The PDK used here is ASAP7 with modified .lib files: the timing, capacitance and power values were changed, while the .lef, .gds and wire RC files are unchanged. All results below are for the modified .lib, and differ from what the original PDK gives.

**config.mk**
```make
export PLATFORM = asap7
export DESIGN_NAME = timestep_counter_n_flat
export DESIGN_NICKNAME = d
export VERILOG_FILES = /design/src/rtl/timestep_counter_n_if.sv /design/src/rtl/timestep_counter_n.sv /design/src/flat_wrapper.sv
export SDC_FILE = /design/constraint.sdc
export NUM_CORES = 1
export LEC_CHECK = 0
export BC_NLDM_LIB_FILES = /design/modified/asap7sc7p5t_AO_RVT_FF_nldm_211120.lib /design/modified/asap7sc7p5t_INVBUF_RVT_FF_nldm_220122.lib /design/modified/asap7sc7p5t_OA_RVT_FF_nldm_211120.lib /design/modified/asap7sc7p5t_SIMPLE_RVT_FF_nldm_211120.lib /design/modified/asap7sc7p5t_SEQ_RVT_FF_nldm_220123.lib
export BUFFER_PORTS_ARGS = -buffer_cell BUFx2_ASAP7_75t_R
export CORE_UTILIZATION = 45
export CORNER = BC
export DETAILED_ROUTE_END_ITERATION = 8
export GPL_TIMING_DRIVEN = 0
export PLACE_DENSITY = 0.84
export SLEW_MARGIN = 20
export SYNTH_ARGS = -nofsm -noshare
export SYNTH_HDL_FRONTEND = slang
export SYNTH_SLANG_ARGS = --single-unit
export TNS_END_PERCENT = 10
```
**constraint.sdc**
```tcl
# times in ps, capacitances in fF
create_clock -name CLKb -period 130 [get_ports CLKb]
set_input_delay 13 -clock CLKb [delete_from_list [all_inputs] [get_ports CLKb]]
set_output_delay 13 -clock CLKb [all_outputs]
set_load 1 [all_outputs]
```
**src/rtl/timestep_counter_n_if.sv**
```systemverilog
// Control/status bundle of the timestep counter: sequencing requests from the
// decoder side and step/completion status toward the control-signal generator.
interface timestep_counter_n_if #(
  parameter int WIDTH = 2,
  parameter int ICW   = 10
);
  logic                    EN;
  logic                    STALL;
  logic                    CLR;
  logic                    DONE;
  logic                    LD;
  logic [WIDTH-1:0]        LD_VAL;
  logic [WIDTH-1:0]        CNT;
  logic [(2**WIDTH)-1:0]   T;
  logic                    TC;
  logic                    IDONE;
  logic [ICW-1:0]          ICNT;
  logic                    ICOV;

  modport master (
    output EN, STALL, CLR, DONE, LD, LD_VAL,
    input  CNT, T, TC, IDONE, ICNT, ICOV
  );

  modport slave (
    input  EN, STALL, CLR, DONE, LD, LD_VAL,
    output CNT, T, TC, IDONE, ICNT, ICOV
  );
endinterface

```
**src/rtl/timestep_counter_n.sv**
```systemverilog
// Parametrised instruction timestep sequencer T0..T(MAX_STEP) with early finish,
// stall, preload, one-hot step decode and a completed-instruction counter.
module timestep_counter_n_chk #(
  parameter int WIDTH    = 2,
  parameter int MAX_STEP = 3
) (
  input logic                  clk,
  input logic                  rst_n,
  input logic [WIDTH-1:0]      cnt,
  input logic [(2**WIDTH)-1:0] t
);
  localparam logic [WIDTH-1:0] MAX_CNT = WIDTH'(MAX_STEP);

  generate
    if ((WIDTH < 1) || (WIDTH > 6) || (MAX_STEP < 1) || (MAX_STEP > (2**WIDTH) - 1)) begin : g_bad_cfg
      $error("timestep_counter_n: illegal WIDTH/MAX_STEP combination");
    end
  endgenerate

  a_cnt_range: assert property (@(negedge clk) disable iff (!rst_n) cnt <= MAX_CNT);
  a_t_onehot:  assert property (@(negedge clk) disable iff (!rst_n) $onehot(t));
endmodule

module timestep_counter_n #(
  parameter int WIDTH    = 2,
  parameter int MAX_STEP = 3,
  parameter int ICW      = 10
) (
  input logic                  CLKb,
  input logic                  CLRb,
  timestep_counter_n_if.slave  bus
);
  localparam int               NSTEP   = 2**WIDTH;
  localparam logic [WIDTH-1:0] MAX_CNT = WIDTH'(MAX_STEP);

  logic [WIDTH-1:0] cnt_r;
  logic             idone_r;
  logic [ICW-1:0]   icnt_r;
  logic             icov_r;

  logic [WIDTH-1:0] cnt_nxt_s;
  logic             idone_nxt_s;
  logic [ICW-1:0]   icnt_nxt_s;
  logic             icov_nxt_s;
  logic             tc_s;
  logic             complete_s;
  logic             hold_s;

  function automatic logic [WIDTH-1:0] clamp_step(input logic [WIDTH-1:0] v);
    if (v > MAX_CNT) begin
      return MAX_CNT;
    end else begin
      return v;
    end
  endfunction

  // Bits above MAX_STEP are forced low so unreachable steps can never select.
  function automatic logic [NSTEP-1:0] decode_step(input logic [WIDTH-1:0] v);
    logic [NSTEP-1:0] d;
    d = {NSTEP{1'b0}};
    for (int i = 0; i < NSTEP; i++) begin
      d[i] = (i <= MAX_STEP) && (v == WIDTH'(i));
    end
    return d;
  endfunction

  assign tc_s       = (cnt_r == MAX_CNT);
  assign complete_s = bus.DONE || tc_s;
  assign hold_s     = !bus.EN || bus.STALL;

  // Next-state selection: clear, then load, then hold, then completion, then advance.
  always_comb begin
    cnt_nxt_s   = cnt_r;
    idone_nxt_s = 1'b0;
    icnt_nxt_s  = icnt_r;
    icov_nxt_s  = icov_r;
    if (bus.CLR) begin
      cnt_nxt_s = {WIDTH{1'b0}};
    end else if (bus.LD) begin
      cnt_nxt_s = clamp_step(bus.LD_VAL);
    end else if (hold_s) begin
      cnt_nxt_s = cnt_r;
    end else if (complete_s) begin
      cnt_nxt_s   = {WIDTH{1'b0}};
      idone_nxt_s = 1'b1;
      icnt_nxt_s  = icnt_r + ICW'(1);
      if (icnt_r == {ICW{1'b1}}) begin
        icov_nxt_s = 1'b1;
      end else begin
        icov_nxt_s = icov_r;
      end
    end else begin
      cnt_nxt_s = cnt_r + WIDTH'(1);
    end
  end

  // State registers, updated on the falling clock edge.
  always_ff @(negedge CLKb or negedge CLRb) begin
    if (!CLRb) begin
      cnt_r   <= {WIDTH{1'b0}};
      idone_r <= 1'b0;
      icnt_r  <= {ICW{1'b0}};
      icov_r  <= 1'b0;
    end else begin
      cnt_r   <= cnt_nxt_s;
      idone_r <= idone_nxt_s;
      icnt_r  <= icnt_nxt_s;
      icov_r  <= icov_nxt_s;
    end
  end

  assign bus.CNT   = cnt_r;
  assign bus.T     = decode_step(cnt_r);
  assign bus.TC    = tc_s;
  assign bus.IDONE = idone_r;
  assign bus.ICNT  = icnt_r;
  assign bus.ICOV  = icov_r;

  timestep_counter_n_chk #(
    .WIDTH    (WIDTH),
    .MAX_STEP (MAX_STEP)
  ) u_chk (
    .clk   (CLKb),
    .rst_n (CLRb),
    .cnt   (cnt_r),
    .t     (bus.T)
  );
endmodule

```
**src/flat_wrapper.sv**
```systemverilog
// flat-port wrapper written by rule: the top's interface ports become plain ports
module timestep_counter_n_flat 
#(
  parameter int WIDTH    = 2,
  parameter int MAX_STEP = 3,
  parameter int ICW      = 10
)
  (CLKb, CLRb, bus_EN, bus_STALL, bus_CLR, bus_DONE, bus_LD, bus_LD_VAL, bus_CNT, bus_T, bus_TC, bus_IDONE, bus_ICNT, bus_ICOV);
  timestep_counter_n_if #(.WIDTH(WIDTH), .ICW(ICW)) bus_i ();
  input logic CLKb;
  input logic CLRb;
  input wire logic [$bits(bus_i.EN)-1:0] bus_EN;
  input wire logic [$bits(bus_i.STALL)-1:0] bus_STALL;
  input wire logic [$bits(bus_i.CLR)-1:0] bus_CLR;
  input wire logic [$bits(bus_i.DONE)-1:0] bus_DONE;
  input wire logic [$bits(bus_i.LD)-1:0] bus_LD;
  input wire logic [$bits(bus_i.LD_VAL)-1:0] bus_LD_VAL;
  output wire logic [$bits(bus_i.CNT)-1:0] bus_CNT;
  output wire logic [$bits(bus_i.T)-1:0] bus_T;
  output wire logic [$bits(bus_i.TC)-1:0] bus_TC;
  output wire logic [$bits(bus_i.IDONE)-1:0] bus_IDONE;
  output wire logic [$bits(bus_i.ICNT)-1:0] bus_ICNT;
  output wire logic [$bits(bus_i.ICOV)-1:0] bus_ICOV;
  assign bus_i.EN = bus_EN;
  assign bus_i.STALL = bus_STALL;
  assign bus_i.CLR = bus_CLR;
  assign bus_i.DONE = bus_DONE;
  assign bus_i.LD = bus_LD;
  assign bus_i.LD_VAL = bus_LD_VAL;
  assign bus_CNT = bus_i.CNT;
  assign bus_T = bus_i.T;
  assign bus_TC = bus_i.TC;
  assign bus_IDONE = bus_i.IDONE;
  assign bus_ICNT = bus_i.ICNT;
  assign bus_ICOV = bus_i.ICOV;
  timestep_counter_n #(.WIDTH(WIDTH), .MAX_STEP(MAX_STEP), .ICW(ICW)) u_core (.CLKb(CLKb), .CLRb(CLRb), .bus(bus_i));
endmodule
```
**asap7_excerpts/config.mk**
```make
# Excerpt of asap7/config.mk
# A value set with ?= is a default, which the design's own settings replace.
export DONT_USE_CELLS          = *x1p*_ASAP7* *xp*_ASAP7*
export DONT_USE_CELLS          += SDF* ICG*
export IO_PLACER_H             ?= M4
export IO_PLACER_V             ?= M5
export PLACE_DENSITY ?= 0.60
export MIN_ROUTING_LAYER       ?= M2
export MIN_CLK_ROUTING_LAYER   ?= M4
export MAX_ROUTING_LAYER       ?= M7
```
**asap7_excerpts/tech.lef**
```lef
# Excerpt of asap7/lef/asap7_tech_1x_201209.lef
LAYER M2
  TYPE ROUTING ;
  DIRECTION HORIZONTAL ;
  WIDTH 0.018 ;
  PITCH 0.045 0.036 ;
END M2
LAYER M3
  TYPE ROUTING ;
  DIRECTION VERTICAL ;
  PITCH 0.036 ;
  WIDTH 0.018 ;
END M3
LAYER M4
  TYPE ROUTING ;
  DIRECTION HORIZONTAL ;
  PITCH 0.048 ;
  WIDTH 0.024 ;
END M4
LAYER M5
  TYPE ROUTING ;
  DIRECTION VERTICAL ;
  PITCH 0.048 ;
  WIDTH 0.024 ;
END M5
LAYER M6
  TYPE ROUTING ;
  DIRECTION HORIZONTAL ;
  PITCH 0.064 ;
  WIDTH 0.032 ;
END M6
LAYER M7
  TYPE ROUTING ;
  DIRECTION VERTICAL ;
  PITCH 0.064 ;
  WIDTH 0.032 ;
  TYPE ROUTING ;
  DIRECTION VERTICAL ;
END M7
# Excerpt of asap7/lef/asap7sc7p5t_28_R_1x_220121a.lef
SITE asap7sc7p5t
  CLASS CORE ;
  SIZE 0.054 BY 0.270 ;
END asap7sc7p5t
```
**asap7_excerpts/setRC.tcl**
```tcl
# Excerpt of asap7/setRC.tcl
# kohm/um and fF/um, for estimates until the routed wires are extracted.
set_layer_rc -layer M2 -resistance 4.62311E-02 -capacitance 1.84542E-01
set_layer_rc -layer M3 -resistance 3.63251E-02 -capacitance 1.53955E-01
set_layer_rc -layer M4 -resistance 2.03083E-02 -capacitance 1.89434E-01
set_layer_rc -layer M5 -resistance 1.93005E-02 -capacitance 1.71593E-01
set_layer_rc -layer M6 -resistance 1.18619E-02 -capacitance 1.76146E-01
set_layer_rc -layer M7 -resistance 1.25311E-02 -capacitance 1.47030E-01
set_wire_rc -signal -resistance 3.23151E-02 -capacitance 1.73323E-01
set_wire_rc -clock -resistance 5.13971E-02 -capacitance 1.44549E-01
```
**asap7_excerpts/modified/cells.lib**
```liberty
/* Modified .lib (not the original ASAP7 values) */
/* An excerpt, not the whole library; the values are the modified ones that the flow read. It holds,
   for a selection of cell families, the type with the most total area after synthesis (run 1). The
   tables are samples, cut to their first index points. All files have the units and conditions of
   the first. Other cells, attributes and tables are omitted. */
/* /design/modified/asap7sc7p5t_AO_RVT_FF_nldm_211120.lib (modified) */
library (asap7sc7p5t_AO_RVT_FF_nldm_211120) {
  delay_model : table_lookup;
  capacitive_load_unit (1,ff);
  leakage_power_unit : "1pW";
  time_unit : "1ps";
  voltage_unit : "1V";
  nom_voltage : 0.77;
  lu_table_template (delay_template_7x7_x1) {
    variable_1 : input_net_transition;
    variable_2 : total_output_net_capacitance;
  }
  cell (AO21x1_ASAP7_75t_R) {
    area : 0.08748;
    leakage_power () {
      value : 118.922;
    }
    pin (Y) {
      direction : output;
      function : "(A1 * A2) + (B)";
      max_capacitance : 46.08;
      timing () {
        related_pin : "A1";
        timing_sense : positive_unate;
        timing_type : combinational;
        cell_rise (delay_template_7x7_x1) {
          index_1 ("5, 10, 20");
          index_2 ("0.72, 1.44");
          values ( \
            "7.50636, 8.89112", \
            "8.04084, 9.42786", \
            "8.92576, 10.3382" \
          );
        }
      }
    }
    pin (A1) {
      direction : input;
      capacitance : 0.682009;
      rise_capacitance : 0.682009;
      fall_capacitance : 0.672757;
    }
    pin (A2) {
      direction : input;
      capacitance : 0.69759;
      rise_capacitance : 0.69759;
      fall_capacitance : 0.697401;
    }
    pin (B) {
      direction : input;
      capacitance : 0.697909;
      rise_capacitance : 0.6895;
      fall_capacitance : 0.697909;
    }
  }
}
/* /design/modified/asap7sc7p5t_INVBUF_RVT_FF_nldm_220122.lib (modified) */
library (asap7sc7p5t_INVBUF_RVT_FF_nldm_211120) {
  lu_table_template (delay_template_7x7_x1) {
    variable_1 : input_net_transition;
    variable_2 : total_output_net_capacitance;
  }
  power_lut_template (power_template_7x7_x1) {
    variable_1 : input_transition_time;
    variable_2 : total_output_net_capacitance;
  }
  cell (BUFx2_ASAP7_75t_R) {
    area : 0.0729;
    leakage_power () {
      value : 117.421;
    }
    pin (Y) {
      direction : output;
      function : "A";
      max_capacitance : 92.16;
      timing () {
        related_pin : "A";
        timing_sense : positive_unate;
        timing_type : combinational;
        cell_rise (delay_template_7x7_x1) {
          index_1 ("5, 10, 20");
          index_2 ("1.44, 2.88");
          values ( \
            "9.75308, 11.5108", \
            "10.925, 12.6782", \
            "13.0019, 14.7442" \
          );
        }
      }
    }
    pin (A) {
      direction : input;
      capacitance : 0.652057;
      rise_capacitance : 0.652057;
      fall_capacitance : 0.651678;
    }
  }
  cell (INVx1_ASAP7_75t_R) {
    area : 0.04374;
    leakage_power () {
      value : 61.6446;
    }
    pin (Y) {
      direction : output;
      function : "!A";
      max_capacitance : 46.08;
      timing () {
        related_pin : "A";
        timing_sense : negative_unate;
        timing_type : combinational;
        cell_rise (delay_template_7x7_x1) {
          index_1 ("5, 10, 20");
          index_2 ("0.72, 1.44");
          values ( \
            "4.22141, 5.82654", \
            "5.42272, 7.19338", \
            "7.1228, 9.47477" \
          );
        }
      }
      internal_power () {
        related_pin : "A";
        rise_power (power_template_7x7_x1) {
          index_1 ("5, 10, 20");
          index_2 ("0.72, 1.44");
          values ( \
            "0.12333, 0.127019", \
            "0.118746, 0.120966", \
            "0.120347, 0.121214" \
          );
        }
      }
    }
    pin (A) {
      direction : input;
      capacitance : 0.567484;
      rise_capacitance : 0.567453;
      fall_capacitance : 0.567484;
    }
  }
}
/* /design/modified/asap7sc7p5t_OA_RVT_FF_nldm_211120.lib (modified) */
library (asap7sc7p5t_OA_RVT_FF_nldm_211120) {
  lu_table_template (delay_template_7x7_x1) {
    variable_1 : input_net_transition;
    variable_2 : total_output_net_capacitance;
  }
  cell (OAI21x1_ASAP7_75t_R) {
    area : 0.11664;
    leakage_power () {
      value : 144.688;
    }
    pin (Y) {
      direction : output;
      function : "(!A1 * !A2) + (!B)";
      max_capacitance : 46.08;
      timing () {
        related_pin : "A1";
        timing_sense : negative_unate;
        timing_type : combinational;
        cell_rise (delay_template_7x7_x1) {
          index_1 ("5, 10");
          index_2 ("0.72, 1.44, 2.88");
          values ( \
            "4.11701, 5.15162, 7.15338", \
            "4.92994, 5.94832, 7.9562" \
          );
        }
      }
    }
    pin (A1) {
      direction : input;
      capacitance : 1.12768;
      rise_capacitance : 1.12768;
      fall_capacitance : 1.11468;
    }
    pin (A2) {
      direction : input;
      capacitance : 0.981817;
      rise_capacitance : 0.980625;
      fall_capacitance : 0.981817;
    }
    pin (B) {
      direction : input;
      capacitance : 1.25479;
      rise_capacitance : 1.25423;
      fall_capacitance : 1.25479;
    }
  }
}
/* /design/modified/asap7sc7p5t_SIMPLE_RVT_FF_nldm_211120.lib (modified) */
library (asap7sc7p5t_SIMPLE_RVT_FF_nldm_250407) {
  lu_table_template (delay_template_7x7) {
    variable_1 : input_net_transition;
    variable_2 : total_output_net_capacitance;
  }
  power_lut_template (power_template_7x7) {
    variable_1 : input_transition_time;
    variable_2 : total_output_net_capacitance;
  }
  cell (AND2x2_ASAP7_75t_R) {
    area : 0.08748;
    cell_leakage_power : 148.051;
    leakage_power () {
      value : 148.051;
    }
    pin (Y) {
      direction : output;
      function : "(A * B)";
      max_capacitance : 92.16;
      timing () {
        related_pin : "A";
        timing_sense : positive_unate;
        timing_type : combinational;
        cell_rise (delay_template_7x7) {
          index_1 ("5, 10");
          index_2 ("1.44, 2.88");
          values ( \
            "14.8064, 17.3417", \
            "15.7947, 18.3276" \
          );
        }
      }
    }
    pin (A) {
      direction : input;
      capacitance : 0.51463;
      rise_capacitance : 0.51463;
      fall_capacitance : 0.504355;
    }
    pin (B) {
      direction : input;
      capacitance : 0.52508;
      rise_capacitance : 0.524286;
      fall_capacitance : 0.52508;
    }
  }
  cell (NOR2x1_ASAP7_75t_R) {
    area : 0.08748;
    cell_leakage_power : 113.765;
    leakage_power () {
      value : 113.765;
    }
    pin (Y) {
      direction : output;
      function : "(!A * !B)";
      max_capacitance : 46.08;
      timing () {
        related_pin : "A";
        timing_sense : negative_unate;
        timing_type : combinational;
        cell_rise (delay_template_7x7) {
          index_1 ("5, 10");
          index_2 ("0.72, 1.44");
          values ( \
            "4.53052, 5.7919", \
            "5.3443, 6.64594" \
          );
        }
      }
    }
    pin (A) {
      direction : input;
      capacitance : 1.19838;
      rise_capacitance : 1.15803;
      fall_capacitance : 1.19838;
    }
    pin (B) {
      direction : input;
      capacitance : 1.21461;
      rise_capacitance : 1.21461;
      fall_capacitance : 1.21245;
    }
  }
  cell (OR4x1_ASAP7_75t_R) {
    area : 0.10206;
    cell_leakage_power : 100.386;
    leakage_power () {
      value : 100.386;
    }
    pin (Y) {
      direction : output;
      function : "(A) + (B) + (C) + (D)";
      max_capacitance : 46.08;
      timing () {
        related_pin : "A";
        timing_sense : positive_unate;
        timing_type : combinational;
        cell_rise (delay_template_7x7) {
          index_1 ("5, 10");
          index_2 ("0.72, 1.44, 2.88");
          values ( \
            "9.46495, 11.4192, 15.0843", \
            "10.8173, 12.7739, 16.4497" \
          );
        }
      }
    }
    pin (A) {
      direction : input;
      capacitance : 0.624084;
      rise_capacitance : 0.624084;
      fall_capacitance : 0.622611;
    }
    pin (B) {
      direction : input;
      capacitance : 0.582963;
      rise_capacitance : 0.572037;
      fall_capacitance : 0.582963;
    }
    pin (C) {
      direction : input;
      capacitance : 0.581717;
      rise_capacitance : 0.569683;
      fall_capacitance : 0.581717;
    }
    pin (D) {
      direction : input;
      capacitance : 0.598921;
      rise_capacitance : 0.585836;
      fall_capacitance : 0.598921;
    }
  }
  cell (TIEHIx1_ASAP7_75t_R) {
    area : 0.04374;
    cell_leakage_power : 2.23995;
    leakage_power () {
      value : 2.23995;
    }
    pin (H) {
      direction : output;
      function : "1";
    }
  }
  cell (XNOR2x2_ASAP7_75t_R) {
    area : 0.16038;
    cell_leakage_power : 293.293;
    leakage_power () {
      value : 293.293;
    }
    pin (Y) {
      direction : output;
      function : "(A * B) + (!A * !B)";
      max_capacitance : 92.16;
      timing () {
        related_pin : "A";
        timing_sense : non_unate;
        timing_type : combinational;
        cell_rise (delay_template_7x7) {
          index_1 ("5, 10, 20");
          index_2 ("1.44, 2.88");
          values ( \
            "15.9662, 17.7121", \
            "16.8558, 18.6059", \
            "18.4129, 20.1608" \
          );
        }
      }
      internal_power () {
        related_pin : "B";
        rise_power (power_template_7x7) {
          index_1 ("5, 10");
          index_2 ("1.44, 2.88, 5.76");
          values ( \
            "1.74251, 1.77001, 1.79335", \
            "1.72587, 1.75172, 1.77649" \
          );
        }
      }
    }
    pin (A) {
      direction : input;
      capacitance : 1.03895;
      rise_capacitance : 1.0328;
      fall_capacitance : 1.03895;
    }
    pin (B) {
      direction : input;
      capacitance : 0.973766;
      rise_capacitance : 0.973766;
      fall_capacitance : 0.881488;
    }
  }
}
/* /design/modified/asap7sc7p5t_SEQ_RVT_FF_nldm_220123.lib (modified) */
library (asap7sc7p5t_SEQ_RVT_FF_nldm_220123) {
  lu_table_template (delay_template_7x7) {
    variable_1 : input_net_transition;
    variable_2 : total_output_net_capacitance;
  }
  power_lut_template (passive_power_template_7x1) {
    variable_1 : input_transition_time;
  }
  cell (DFFASRHQNx1_ASAP7_75t_R) {
    area : 0.37908;
    leakage_power () {
      value : 242.152;
    }
    pin (QN) {
      direction : output;
      function : "IQN";
      max_capacitance : 46.08;
      timing () {
        related_pin : "CLK";
        timing_sense : non_unate;
        timing_type : rising_edge;
        cell_rise (delay_template_7x7) {
          index_1 ("5, 10");
          index_2 ("0.72, 1.44");
          values ( \
            "27.3385, 29.9521", \
            "28.4597, 31.0807" \
          );
        }
      }
    }
    pin (CLK) {
      direction : input;
      capacitance : 0.513215;
      rise_capacitance : 0.513215;
      fall_capacitance : 0.513017;
      internal_power () {
        when : "(!D * !RESETN * !SETN * !QN)";
        rise_power (passive_power_template_7x1) {
          index_1 ("5, 10");
          values ( \
            "0.371295, 0.365923" \
          );
        }
      }
    }
    pin (D) {
      direction : input;
      capacitance : 0.635898;
      rise_capacitance : 0.635898;
      fall_capacitance : 0.632921;
    }
    pin (RESETN) {
      direction : input;
      capacitance : 0.818967;
      rise_capacitance : 0.818967;
      fall_capacitance : 0.816309;
    }
    pin (SETN) {
      direction : input;
      capacitance : 1.18775;
      rise_capacitance : 1.18535;
      fall_capacitance : 1.18775;
    }
    ff (IQN,IQNN) {
      clear : "!SETN";
      clocked_on : "CLK";
      next_state : "!D";
      preset : "!RESETN";
    }
  }
}
```
# results with the modified .lib
Word-level counts from Yosys, hierarchy flattened
Cells that the tools add are included.
- $add $sub $neg: 2
- eq/ne operators: 5
- multiplexer cells: 8
- bitwise logic cells: 3
- reduce and logical (&&, ||, !) cells: 6
- operators by type and width (cell ; count):
    10-bit by 1-bit adder with 10-bit output (second input constant) ; 1
    10-bit equality test (second input constant) ; 1
    2-bit two-way mux ; 4
    5-bit AND reduction ; 1
    2-bit equality test (second input constant) ; 2
    1-bit two-way mux ; 4
    4-bit AND reduction ; 1
    3-bit inequality test (second input constant) ; 1
    1-bit NOT ; 3
    2-bit by 1-bit adder with 2-bit output (second input constant) ; 1
    2-bit by 1-bit equality test with 1-bit output (second input constant) ; 1
    2-bit logical NOT ; 1
    1-bit logical OR ; 2
    1-bit logical NOT ; 1
- bits in registers: 14
- output and inout port bits: 19

Depth between registers and ports, before layout
Gate-level depths: netlist (run 1).
- word-level depth: 6
- mapped depth: 5
- mapped depth without buffers: 4

The excerpt's cells in the synthesized netlist (run 1)
- cells by type (cell ; count ; area (um^2)):
    DFFASRHQNx1 ; 14 ; 5.307
    XNOR2x2 ; 8 ; 1.283
    INVx1 ; 19 ; 0.831
    OR4x1 ; 5 ; 0.510
    NOR2x1 ; 5 ; 0.437
    AND2x2 ; 3 ; 0.262
    AO21x1 ; 3 ; 0.262
    OAI21x1 ; 2 ; 0.233
    BUFx2 ; 3 ; 0.219
    TIEHIx1 ; 1 ; 0.044
    types not in the excerpt (10) ; 17 ; 1.939
    total ; 80 ; 11.329

# results with the modified .lib
==> impl_metrics.env, run 1 <==
export IMPL_total_leakage_power_nw=13.8
export IMPL_worstSetupPathType="reg -> out"
export IMPL_drt_initial_drc_count=33
export IMPL_wire_length_of_the_first_global_routing_pass_um=397
export IMPL_timing_worst_slew_pin_value_ps=33.6
export IMPL_syn_instance_count=80
export IMPL_tritoncts="done"
export IMPL_area_growth_pct=47.7
export IMPL_worst_r2r_startpoint="u_core.bus.CNT[1]$_DFFE_NN0P_"
export IMPL_timing_max_transition_violations_final=0
export IMPL_yosys_area_top_type="DFFASRHQNx1"
export IMPL_p_int_mw=0.317
export IMPL_end_kind="output port"
export IMPL_layout_cell_area_non_filler_um2=16.7
export IMPL_ff2ff_path_depth=6
export IMPL_synthTopCellsByArea="DFFASRHQNx1 (47%), XNOR2x2 (11%), INVx1 (7.3%)"
export IMPL_cts_root_to_sink_buffers=2
export IMPL_finish_net_count=150
export IMPL_hold_slack_ps=25.4
export IMPL_setup_reg_to_reg_worst_slack_ps=-13
export IMPL_post_synth_design_cell_area_um2=11.3
export IMPL_synth_seq_cells=14
export IMPL_sequential_share_of_power_pct=39.4
export IMPL_antenna_left=0
export IMPL_fp_dieW_um=7.02
export IMPL_status="finished with violations"
export IMPL_ctsRootBufferMaster="BUFx2"
export IMPL_dpl_hpwl_um=177
export IMPL_final_hold_viol_count=0
export IMPL_mostFrequentLayoutCells="BUFx3 (24), INVx1 (20), DFFASRHQNx1 (14), TIEHIx1 (14), INVx2 (11)"
export IMPL_synth_async_reset_ratio_pct=100
export IMPL_power_per_cell_area_nw_per_um2=29700
export IMPL_grt_overflow_total=0
export IMPL_fillCellCount=145
export IMPL_antenna_cells_inserted=0
export IMPL_cts_buffers=3
export IMPL_hold_path_endpoint="u_core.bus.ICOV$_DFFE_NN0P_"
export IMPL_portbufs=27
export IMPL_mostFrequentLayoutCell="BUFx3"
export IMPL_critical_path_startpoint_type="register"
export IMPL_cap_viol_max_count=0
export IMPL_min_path_type="reg -> reg"
export IMPL_cpPeakStageDelay_ps=39
export IMPL_floorplan_die_area_um2=49.2
export IMPL_comb_power_share_pct=32.6
export IMPL_m4_wl_post_dr_um=23
export IMPL_failed_checks="negative setup slack"
export IMPL_place_area_um2=14.9
export IMPL_synth_flop_cell="DFFASRHQNx1"
export IMPL_switching_share_pct=36.3
export IMPL_drt_m2_wl_um=75
export IMPL_grt_usage_pct=6.21
export IMPL_timing_clock_skew_ps=2.58
export IMPL_clkTransAtPathRegs_ps=6
export IMPL_total_power_mw=0.498
export IMPL_vdd_drop_max_v=0.0116
export IMPL_crit_required_ps=117
export IMPL_area_of_the_placeable_core_um2=24.1
export IMPL_setup_violations=30
export IMPL_tritoncts_num_sinks=14
export IMPL_avgRoutedWirePerCell_um=1.31
export IMPL_crit_fanout=5
export IMPL_synth_top_area_share_pct=46.8
export IMPL_drive_above_1_share_pct=45.3
export IMPL_slew_headroom_pct=89.5
export IMPL_regToRegEndpoint="u_core.bus.ICNT[5]$_DFFE_NN0P_"
export IMPL_dieHeight_um=7.02
export IMPL_rsz0062_at_grt="true"
export IMPL_synth_seq_area_share_pct=46.8
export IMPL_postLayoutSetupSlackWorst_ps=-48.0
export IMPL_cts_hold_fix_buffers=0
export IMPL_grt_start_max_net_pins=15
export IMPL_grt_pass1_vias=969
export IMPL_drc_errors_left=0
export IMPL_p_sw_mw=0.180
export IMPL_synth_area_per_cell_um2=0.142
export IMPL_p_clk_share_pct=28.0
export IMPL_start_util_pct=46.9
export IMPL_ctsHtreeMaxLevel=1
export IMPL_worst_path_max_delay_cell="DFFASRHQNx1"
export IMPL_drt_wl_total_um=229
export IMPL_hold_path_cell_count=1
export IMPL_vias_per_cell=5.31
export IMPL_cp_cell_sequence="INVx2 -> AND2x2 -> BUFx3"
export IMPL_core_rowCount=18
export IMPL_gp_congestion=0.507
export IMPL_pre_cts_setup_slack_ps=-56.0
export IMPL_yosys_cell_types_count=20
export IMPL_pin_count=28
export IMPL_clk_insertion_delay_late_ps=29
export IMPL_crit_arrival_ps=165
export IMPL_yosys_warnings=1
export IMPL_first_pass_iteration_count_of_the_detailed_router=2
export IMPL_holdCritStartpoint="u_core.bus.ICOV$_DFFE_NN0P_"
export IMPL_detailroute_via_count=930
export IMPL_dr_wl_m3_um=116
-- worst max-delay path, delay by kind of cell, from the launching register on --
family	cells	cell delay (ps)
flops	1	39
buf+inv	2	17
simple gates	1	15
-- flip-flops by register name, summed over array words and instances, names as in the netlist --
name / count
u_core.bus.ICNT: 10
u_core.bus.CNT: 2
u_core.bus.ICOV: 1
u_core.bus.IDONE: 1
-- how the worst max path moves through the flow --
stage,start,end,slack [ps],cells past startpoint
after global routing,u_core.bus.CNT[1]$_DFFE_NN0P_,bus_T[2],-52,3
after floorplan,bus_EN,u_core.bus.ICNT[7]$_DFFE_NN0P_,-38,5
final,u_core.bus.CNT[1]$_DFFE_NN0P_,bus_T[2],-48,3
after CTS,u_core.bus.CNT[1]$_DFFE_NN0P_,bus_T[2],-48,3
after global placement,bus_LD,u_core.bus.ICNT[5]$_DFFE_NN0P_,-55,5
after detailed placement,bus_LD,u_core.bus.ICNT[5]$_DFFE_NN0P_,-56,5
-- kinds of logic (layout without fill, tap and decap cells) --
group / count (synthesis) / in the layout / share of synthesized area [%]
other: 1 / 14 / 0.386
buffers and inverters: 22 / 68 / 9.27
DFF: 14 / 14 / 46.8
xor gates and xnor gates: 10 / 10 / 14.4
and+or+nand+nor: 24 / 24 / 20.6
AOI/OAI and AO/OA: 9 / 9 / 8.49
-- power by group through the flow --
stage | registers [mW] | clock network [mW] | logic, mW
6_report | 0.196 | 0.140 | 0.162
5_1_grt | 0.198 | 0.157 | 0.169
4_1_cts | 0.196 | 0.141 | 0.163
3_5_place_dp | 0.194 | 0.0345 | 0.142
3_3_place_gp | 0.193 | 0.0345 | 0.140
2_1_floorplan | 0.189 | 0.0345 | 0.0938
-- layout make-up --
cell class | instances | area [um2] | share of cell area [%]
multi-input cells | 43 | 4.93 | 29.4
clock buffers | 3 | 0.219 | 1.31
repair buffers | 30 | 2.78 | 16.6
flip-flops and latches | 14 | 5.31 | 31.7
clock inverters | 14 | 0.612 | 3.66
inverters | 18 | 0.977 | 5.84
tie cells | 14 | 0.612 | 3.66
well taps | 36 | 1.05 | 6.27
plain buffers | 3 | 0.248 | 1.48
-- metrics by stage --
step                instances  TNS, ps  utilization, %
floorplan                  93     -410               -
global placement          156     -727            61.9
detailed placement        156     -736            61.9
CTS                       175     -848            69.3
global route              175     -934            69.3
finish                    175     -860            69.3
-- routing by layer --
metal	part of all wire [%]	track usage [%]
M5	5.7	4.22
M6	0	0
M4	10	3.03
M7	0	0
M3	51	12.3
M2	33	11.2
-- synthesized netlist by cell type (2+ instances only) --
| library cell | instances |
|---|---|
| DFFASRHQNx1 | 14 |
| BUFx2 | 3 |
| NOR2x1 | 5 |
| OR5x1 | 3 |
| AND3x1 | 2 |
| AND2x2 | 3 |
| OR3x1 | 4 |
| XNOR2x1 | 2 |
| OR4x1 | 5 |
| XNOR2x2 | 8 |
| AO21x1 | 3 |
| INVx1 | 19 |
| OAI21x1 | 2 |
-- repair_timing --
item	4_1_cts	5_1_grt
setup endpoints to repair	30	30
gates resized for setup	40	0
endpoints found under the hold margin	0	0
pin swaps	6	3
setup buffers	3	0
(Power assumes the default switching activity.)
==> run 2, diff against run 1 <==
==> constraint.sdc (replaced) <==
# times in ps, capacitances in fF
create_clock -name CLKb -period 130 [get_ports CLKb]
set_input_delay 13 -clock CLKb [delete_from_list [all_inputs] [get_ports CLKb]]
set_output_delay 13 -clock CLKb [all_outputs]
set_load 5 [all_outputs]
# results with the modified .lib
==> impl_metrics.env, run 2 (same netlist as run 1, synthesis figures left out) <==
export IMPL_status="finished with violations"
export IMPL_failed_checks="negative setup slack"
export IMPL_grt_busiest_layer="M3"
export IMPL_critical_path_startpoint_type="register"
export IMPL_regToRegEndpoint="u_core.bus.ICNT[5]$_DFFE_NN0P_"
export IMPL_gr_usage_m3_pct=13.5
export IMPL_dieHeight_um=7.02
export IMPL_core_rowCount=18
export IMPL_worstSetupPathType="reg -> out"
export IMPL_crit_required_ps=117
export IMPL_grt_usage_pct=6.52
export IMPL_start_util_pct=46.9
export IMPL_vdd_drop_max_v=0.0123
export IMPL_setup_violations=30
export IMPL_post_route_util_pct=73.1
export IMPL_worst_r2r_startpoint="u_core.bus.CNT[0]$_DFFE_NN0P_"
export IMPL_slew_headroom_pct=89.2
export IMPL_detailroute_via_count=906
export IMPL_area_of_the_placeable_core_um2=24.1
export IMPL_power_per_cell_area_nw_per_um2=32100
export IMPL_antenna_left=0
export IMPL_drt_initial_drc_count=14
export IMPL_final_hold_viol_count=0
export IMPL_largest_reg_flops=10
export IMPL_portbufs=27
export IMPL_mostFrequentLayoutCell="INVx1"
export IMPL_worst_path_buffer_plus_inverter_count=2
export IMPL_grt_overflow_total=0
export IMPL_dr_wl_m3_um=122
export IMPL_worst_path_max_delay_cell="DFFASRHQNx1"
export IMPL_cts_hold_fix_buffers=0
export IMPL_clkTransAtPathRegs_ps=6
export IMPL_mostFrequentLayoutCells="INVx1 (20), BUFx6f (15), DFFASRHQNx1 (14), TIEHIx1 (14), INVx2 (11)"
export IMPL_gp_congestion=0.512
export IMPL_avgRoutedWirePerCell_um=1.34
export IMPL_pin_count=28
export IMPL_critical_path_cell_count=3
export IMPL_cap_viol_max_count=0
export IMPL_drt_wl_total_um=234
export IMPL_hold_path_endpoint="u_core.bus.ICOV$_DFFE_NN0P_"
export IMPL_timing_setup_tns_ps=-918
export IMPL_place_area_um2=15.0
export IMPL_ff2ff_path_depth=6
export IMPL_timing_max_transition_violations_final=0
export IMPL_antenna_cells_inserted=0
export IMPL_cts_root_to_sink_buffers=2
export IMPL_ctsRootBufferMaster="BUFx2"
export IMPL_area_growth_pct=55.9
export IMPL_hold_path_cell_count=1
export IMPL_layout_cell_area_non_filler_um2=17.7
export IMPL_min_path_type="reg -> reg"
export IMPL_ctsHtreeMaxLevel=1
export IMPL_globalRoutem2Util_pct=11.2
export IMPL_wire_length_of_the_first_global_routing_pass_um=412
export IMPL_crit_family="flip-flops"
export IMPL_holdCritStartpoint="u_core.bus.ICOV$_DFFE_NN0P_"
export IMPL_hold_slack_ps=25.4
export IMPL_postLayoutSetupSlackWorst_ps=-51.6
export IMPL_cpPeakStageDelay_ps=38
export IMPL_clk_insertion_delay_late_ps=29
export IMPL_drt_m2_wl_um=70
export IMPL_vias_per_cell=5.18
export IMPL_first_pass_iteration_count_of_the_detailed_router=2
export IMPL_cts_buffers=3
export IMPL_crit_fanout=5
export IMPL_timing_worst_slew_pin_value_ps=34.5
export IMPL_placedCellCount=156
export IMPL_grt_use_m4_pct=3.29
export IMPL_floorplan_die_area_um2=49.2
export IMPL_drc_errors_left=0
export IMPL_post_layout_nonfiller_instances=175
export IMPL_dpl_hpwl_um=173
export IMPL_setup_reg_to_reg_worst_slack_ps=-14
export IMPL_drive_above_1_share_pct=45.3
export IMPL_grt_pass1_vias=1001
export IMPL_cp_cell_sequence="INVx2 -> AND2x2 -> BUFx6f"
export IMPL_finish_net_count=150
export IMPL_fillCellCount=137
export IMPL_rsz0062_at_grt="true"
export IMPL_total_leakage_power_nw=15.6
export IMPL_end_kind="output port"
export IMPL_startpoint="u_core.bus.CNT[1]$_DFFE_NN0P_"
export IMPL_timing_clock_skew_ps=2.42
export IMPL_grt_start_max_net_pins=15
export IMPL_tritoncts="done"
export IMPL_fp_dieW_um=7.02
export IMPL_crit_arrival_ps=169
export IMPL_m4_wl_post_dr_um=27
export IMPL_tritoncts_num_sinks=14
## run 2: changes by cell type in the layout (fill, tap and decap cells not counted)
cell and delta:
BUFx3 -15, BUFx6f +15, BUFx2 -1, BUFx4f +1
## run 2: worst reg2reg max path, stage delays in order, from the launching register on
cell,delay [ps]
DFFASRHQNx1,38
NOR2x1,12
BUFx3,11
NOR2x1,5
BUFx2,18
OR5x1,32
XNOR2x2,16
## run 2: cell type report
class / instances / area, um2 / area share [%]
timing repair buffer: 30 / 3.70 / 21.0
multi-input combinational: 43 / 4.93 / 27.9
tap: 36 / 1.05 / 5.95
tie: 14 / 0.612 / 3.47
clock buffer: 3 / 0.219 / 1.24
inverter: 18 / 0.977 / 5.53
buffer: 3 / 0.248 / 1.40
clock inverter: 14 / 0.612 / 3.47
sequential: 14 / 5.31 / 30.1
## run 2: how the worst max path moves through the flow
stage                                          end  slack (ps)
floorplan           u_core.bus.ICNT[7]$_DFFE_NN0P_         -37
global placement    u_core.bus.ICNT[5]$_DFFE_NN0P_         -55
finish                                    bus_T[2]         -52
detailed placement  u_core.bus.ICNT[7]$_DFFE_NN0P_         -56
global route                              bus_T[2]         -55
CTS                                       bus_T[2]         -51
## run 2: stage by stage
stage / setup slack [ps] / total power [mW]
2_1_floorplan: -37.4 / 0.358
3_3_place_gp: -55.4 / 0.410
3_5_place_dp: -56.4 / 0.413
4_1_cts: -51.0 / 0.568
5_1_grt: -55.3 / 0.591
6_report: -51.6 / 0.567
## run 2: repair_timing
| item | CTS | global route |
|---|---|---|
| pin swaps | 7 | 5 |
| setup buffers | 3 | 0 |
| setup endpoints to repair | 30 | 30 |
| resized for setup | 58 | 0 |
| cloned | 0 | 0 |
## run 2: routing by layer
layer / part of all wire, % / vias up
M1: - / 357
M3: 52 / 63
M2: 30 / 471
M4: 12 / 15
M5: 5.1 / 0
M6: 0 / 0
M7: 0 / -
## run 2: where the power goes
group          internal [mW]  switching (mW)
sequential             0.164          0.0316
clock                 0.0510          0.0879
combinational          0.126           0.107
==> run 3, diff against run 2 <==
--- a/config.mk
+++ b/config.mk
@@ -6,12 +6,13 @@
 export NUM_CORES = 1
 export LEC_CHECK = 0
 export BC_NLDM_LIB_FILES = /design/modified/asap7sc7p5t_AO_RVT_FF_nldm_211120.lib /design/modified/asap7sc7p5t_INVBUF_RVT_FF_nldm_220122.lib /design/modified/asap7sc7p5t_OA_RVT_FF_nldm_211120.lib /design/modified/asap7sc7p5t_SIMPLE_RVT_FF_nldm_211120.lib /design/modified/asap7sc7p5t_SEQ_RVT_FF_nldm_220123.lib
-export BUFFER_PORTS_ARGS = -buffer_cell BUFx2_ASAP7_75t_R
-export CORE_UTILIZATION = 45
+export CORE_MARGIN = 1.2
+export CORE_UTILIZATION = 54
 export CORNER = BC
 export DETAILED_ROUTE_END_ITERATION = 8
+export DONT_BUFFER_PORTS = 1
 export GPL_TIMING_DRIVEN = 0
-export PLACE_DENSITY = 0.84
+export PLACE_DENSITY = 0.83
 export SLEW_MARGIN = 20
 export SYNTH_ARGS = -nofsm -noshare
 export SYNTH_HDL_FRONTEND = slang
# results with the modified .lib
==> impl_metrics.env, run 3 (same netlist as run 1, synthesis figures left out) <==
export IMPL_core_rowCount=16
export IMPL_cpPeakStageDelay_ps=36
export IMPL_clk_insertion_delay_late_ps=30
export IMPL_worst_path_buffer_plus_inverter_count=2
export IMPL_drt_wl_total_um=214
export IMPL_worst_path_max_delay_cell="DFFASRHQNx1"
export IMPL_setup_violations=29
export IMPL_cap_viol_max_count=0
export IMPL_dieHeight_um=6.98
export IMPL_ctsRootBufferMaster="BUFx2"
export IMPL_crit_fanout=3
export IMPL_crit_family="flip-flops"
export IMPL_dpl_hpwl_um=166
export IMPL_slew_headroom_pct=90.1
export IMPL_mostFrequentLayoutCells="INVx1 (17), DFFASRHQNx1 (14), TIEHIx1 (14)"
export IMPL_vdd_drop_max_v=0.0135
export IMPL_antenna_cells_inserted=0
export IMPL_postLayoutSetupSlackWorst_ps=-52.1
export IMPL_tritoncts="done"
export IMPL_fp_dieW_um=6.98
export IMPL_floorplan_die_area_um2=48.7
export IMPL_mostFrequentLayoutCell="INVx1"
export IMPL_m4_wl_post_dr_um=33
export IMPL_hold_slack_ps=26.1
export IMPL_antenna_left=0
export IMPL_finish_net_count=123
export IMPL_cts_buffers=3
export IMPL_area_of_the_placeable_core_um2=19.6
export IMPL_grt_start_max_net_pins=15
export IMPL_end_kind="output port"
export IMPL_dr_wl_m3_um=103
export IMPL_detailroute_via_count=823
export IMPL_area_growth_pct=28.4
export IMPL_crit_required_ps=117
export IMPL_grt_usage_pct=5.68
export IMPL_min_path_type="reg -> reg"
export IMPL_worstSetupPathType="reg -> out"
export IMPL_first_pass_iteration_count_of_the_detailed_router=2
export IMPL_failed_checks="negative setup slack"
export IMPL_start_util_pct=57.8
export IMPL_vias_per_cell=5.68
export IMPL_pin_count=28
export IMPL_cts_root_to_sink_buffers=2
export IMPL_drt_m2_wl_um=63
export IMPL_crit_arrival_ps=169
export IMPL_final_hold_viol_count=0
export IMPL_wire_length_of_the_first_global_routing_pass_um=345
export IMPL_drt_initial_drc_count=11
export IMPL_gp_congestion=0.474
export IMPL_avgRoutedWirePerCell_um=1.48
export IMPL_fillCellCount=101
export IMPL_ctsHtreeMaxLevel=1
export IMPL_placedCellCount=125
export IMPL_cts_hold_fix_buffers=0
export IMPL_tritoncts_num_sinks=14
export IMPL_drc_errors_left=0
export IMPL_place_area_um2=12.9
export IMPL_portbufs=0
export IMPL_layout_cell_area_non_filler_um2=14.6
export IMPL_timing_max_transition_violations_final=0
export IMPL_critical_path_startpoint_type="register"
export IMPL_drive_above_1_share_pct=36.3
export IMPL_power_per_cell_area_nw_per_um2=34200
export IMPL_total_leakage_power_nw=11.6
export IMPL_status="finished with violations"
export IMPL_grt_overflow_total=0
export IMPL_clkTransAtPathRegs_ps=6
export IMPL_grt_pass1_vias=833
export IMPL_post_layout_nonfiller_instances=145
export IMPL_largest_reg_flops=10
export IMPL_cp_cell_sequence="BUFx3 -> NOR2x2 -> BUFx6f"
export IMPL_rsz0062_at_grt="true"
export IMPL_timing_worst_slew_pin_value_ps=31.5
export IMPL_timing_clock_skew_ps=2.96
export IMPL_total_power_mw=0.498
## run 3: changes by cell type in the layout (fill, tap and decap cells not counted), sizes merged
cell / change
BUF: -27
INV: +1
## run 3: area by class of cell
type                       instances  area [um2]  area share (%)
tie                               14       0.612            4.21
clock inverter                    15       0.671            4.61
multi-input combinational         43        5.10            35.1
sequential                        14        5.31            36.5
buffer                             3       0.379            2.61
tap                               32       0.933            6.41
timing repair buffer               3       0.262            1.80
inverter                          18        1.06            7.31
clock buffer                       3       0.219            1.50
## run 3: path summary, 6_finish.rpt
| path | startpoint | endpoint | slack (ps) | cells after the start |
|---|---|---|---|---|
| worst max register to register | u_core.bus.ICNT[3]$_DFFE_NN0P_ | u_core.bus.ICNT[9]$_DFFE_NN0P_ | -12 | 4 |
| worst max-delay path | u_core.bus.CNT[1]$_DFFE_NN0P_ | bus_T[3] | -52 | 3 |
| max in group asynchronous | CLRb | u_core.bus.ICNT[9]$_DFFE_NN0P_ | 85 | 0 |
| worst min-delay path | u_core.bus.ICOV$_DFFE_NN0P_ | u_core.bus.ICOV$_DFFE_NN0P_ | 26 | 1 |
| min in group asynchronous | CLRb | u_core.bus.IDONE$_DFF_NN0_ | 34 | 0 |
| worst min register to register | u_core.bus.ICOV$_DFFE_NN0P_ | u_core.bus.ICOV$_DFFE_NN0P_ | 26 | 1 |
## run 3: per-stage QoR
stage / util (%) / setup slack (ps) / setup TNS (ps)
2_1_floorplan: - / -37.4 / -475
3_3_place_gp: 65.7 / -40.2 / -538
3_5_place_dp: 65.7 / -42.1 / -563
4_1_cts: 72.8 / -55.2 / -730
5_1_grt: 74.3 / -55.8 / -788
6_report: 74.3 / -52.1 / -724
## run 3: layer usage
layer	vias up	global-route usage, %	part of all wire [%]
M7	-	0	0
M6	0	0	0
M5	0	2.79	6.1
M4	25	4.50	15
M3	76	11.2	48
M2	417	9.59	29
M1	305	-	-
## run 3: report_power, final
group,leakage (nW),total (mW),internal [mW],switching [mW]
registers,1.91,0.194,0.164,0.0301
clock network,0.669,0.148,0.0528,0.0947
logic,9.03,0.156,0.0675,0.0889
total,11.6,0.498,0.284,0.214
## run 3: worst reg2reg max path, delay by kind of cell, from the launching register on
family           cells  stage delay, ps
XOR/XNOR             1               8
flip-flops           1              38
AND/OR/NAND/NOR      3              85
## run 3: what timing repair did
item	4_1_cts	5_1_grt
setup buffers	2	1
resized for setup	20	5
setup endpoints to repair	29	29
pin swaps	8	1
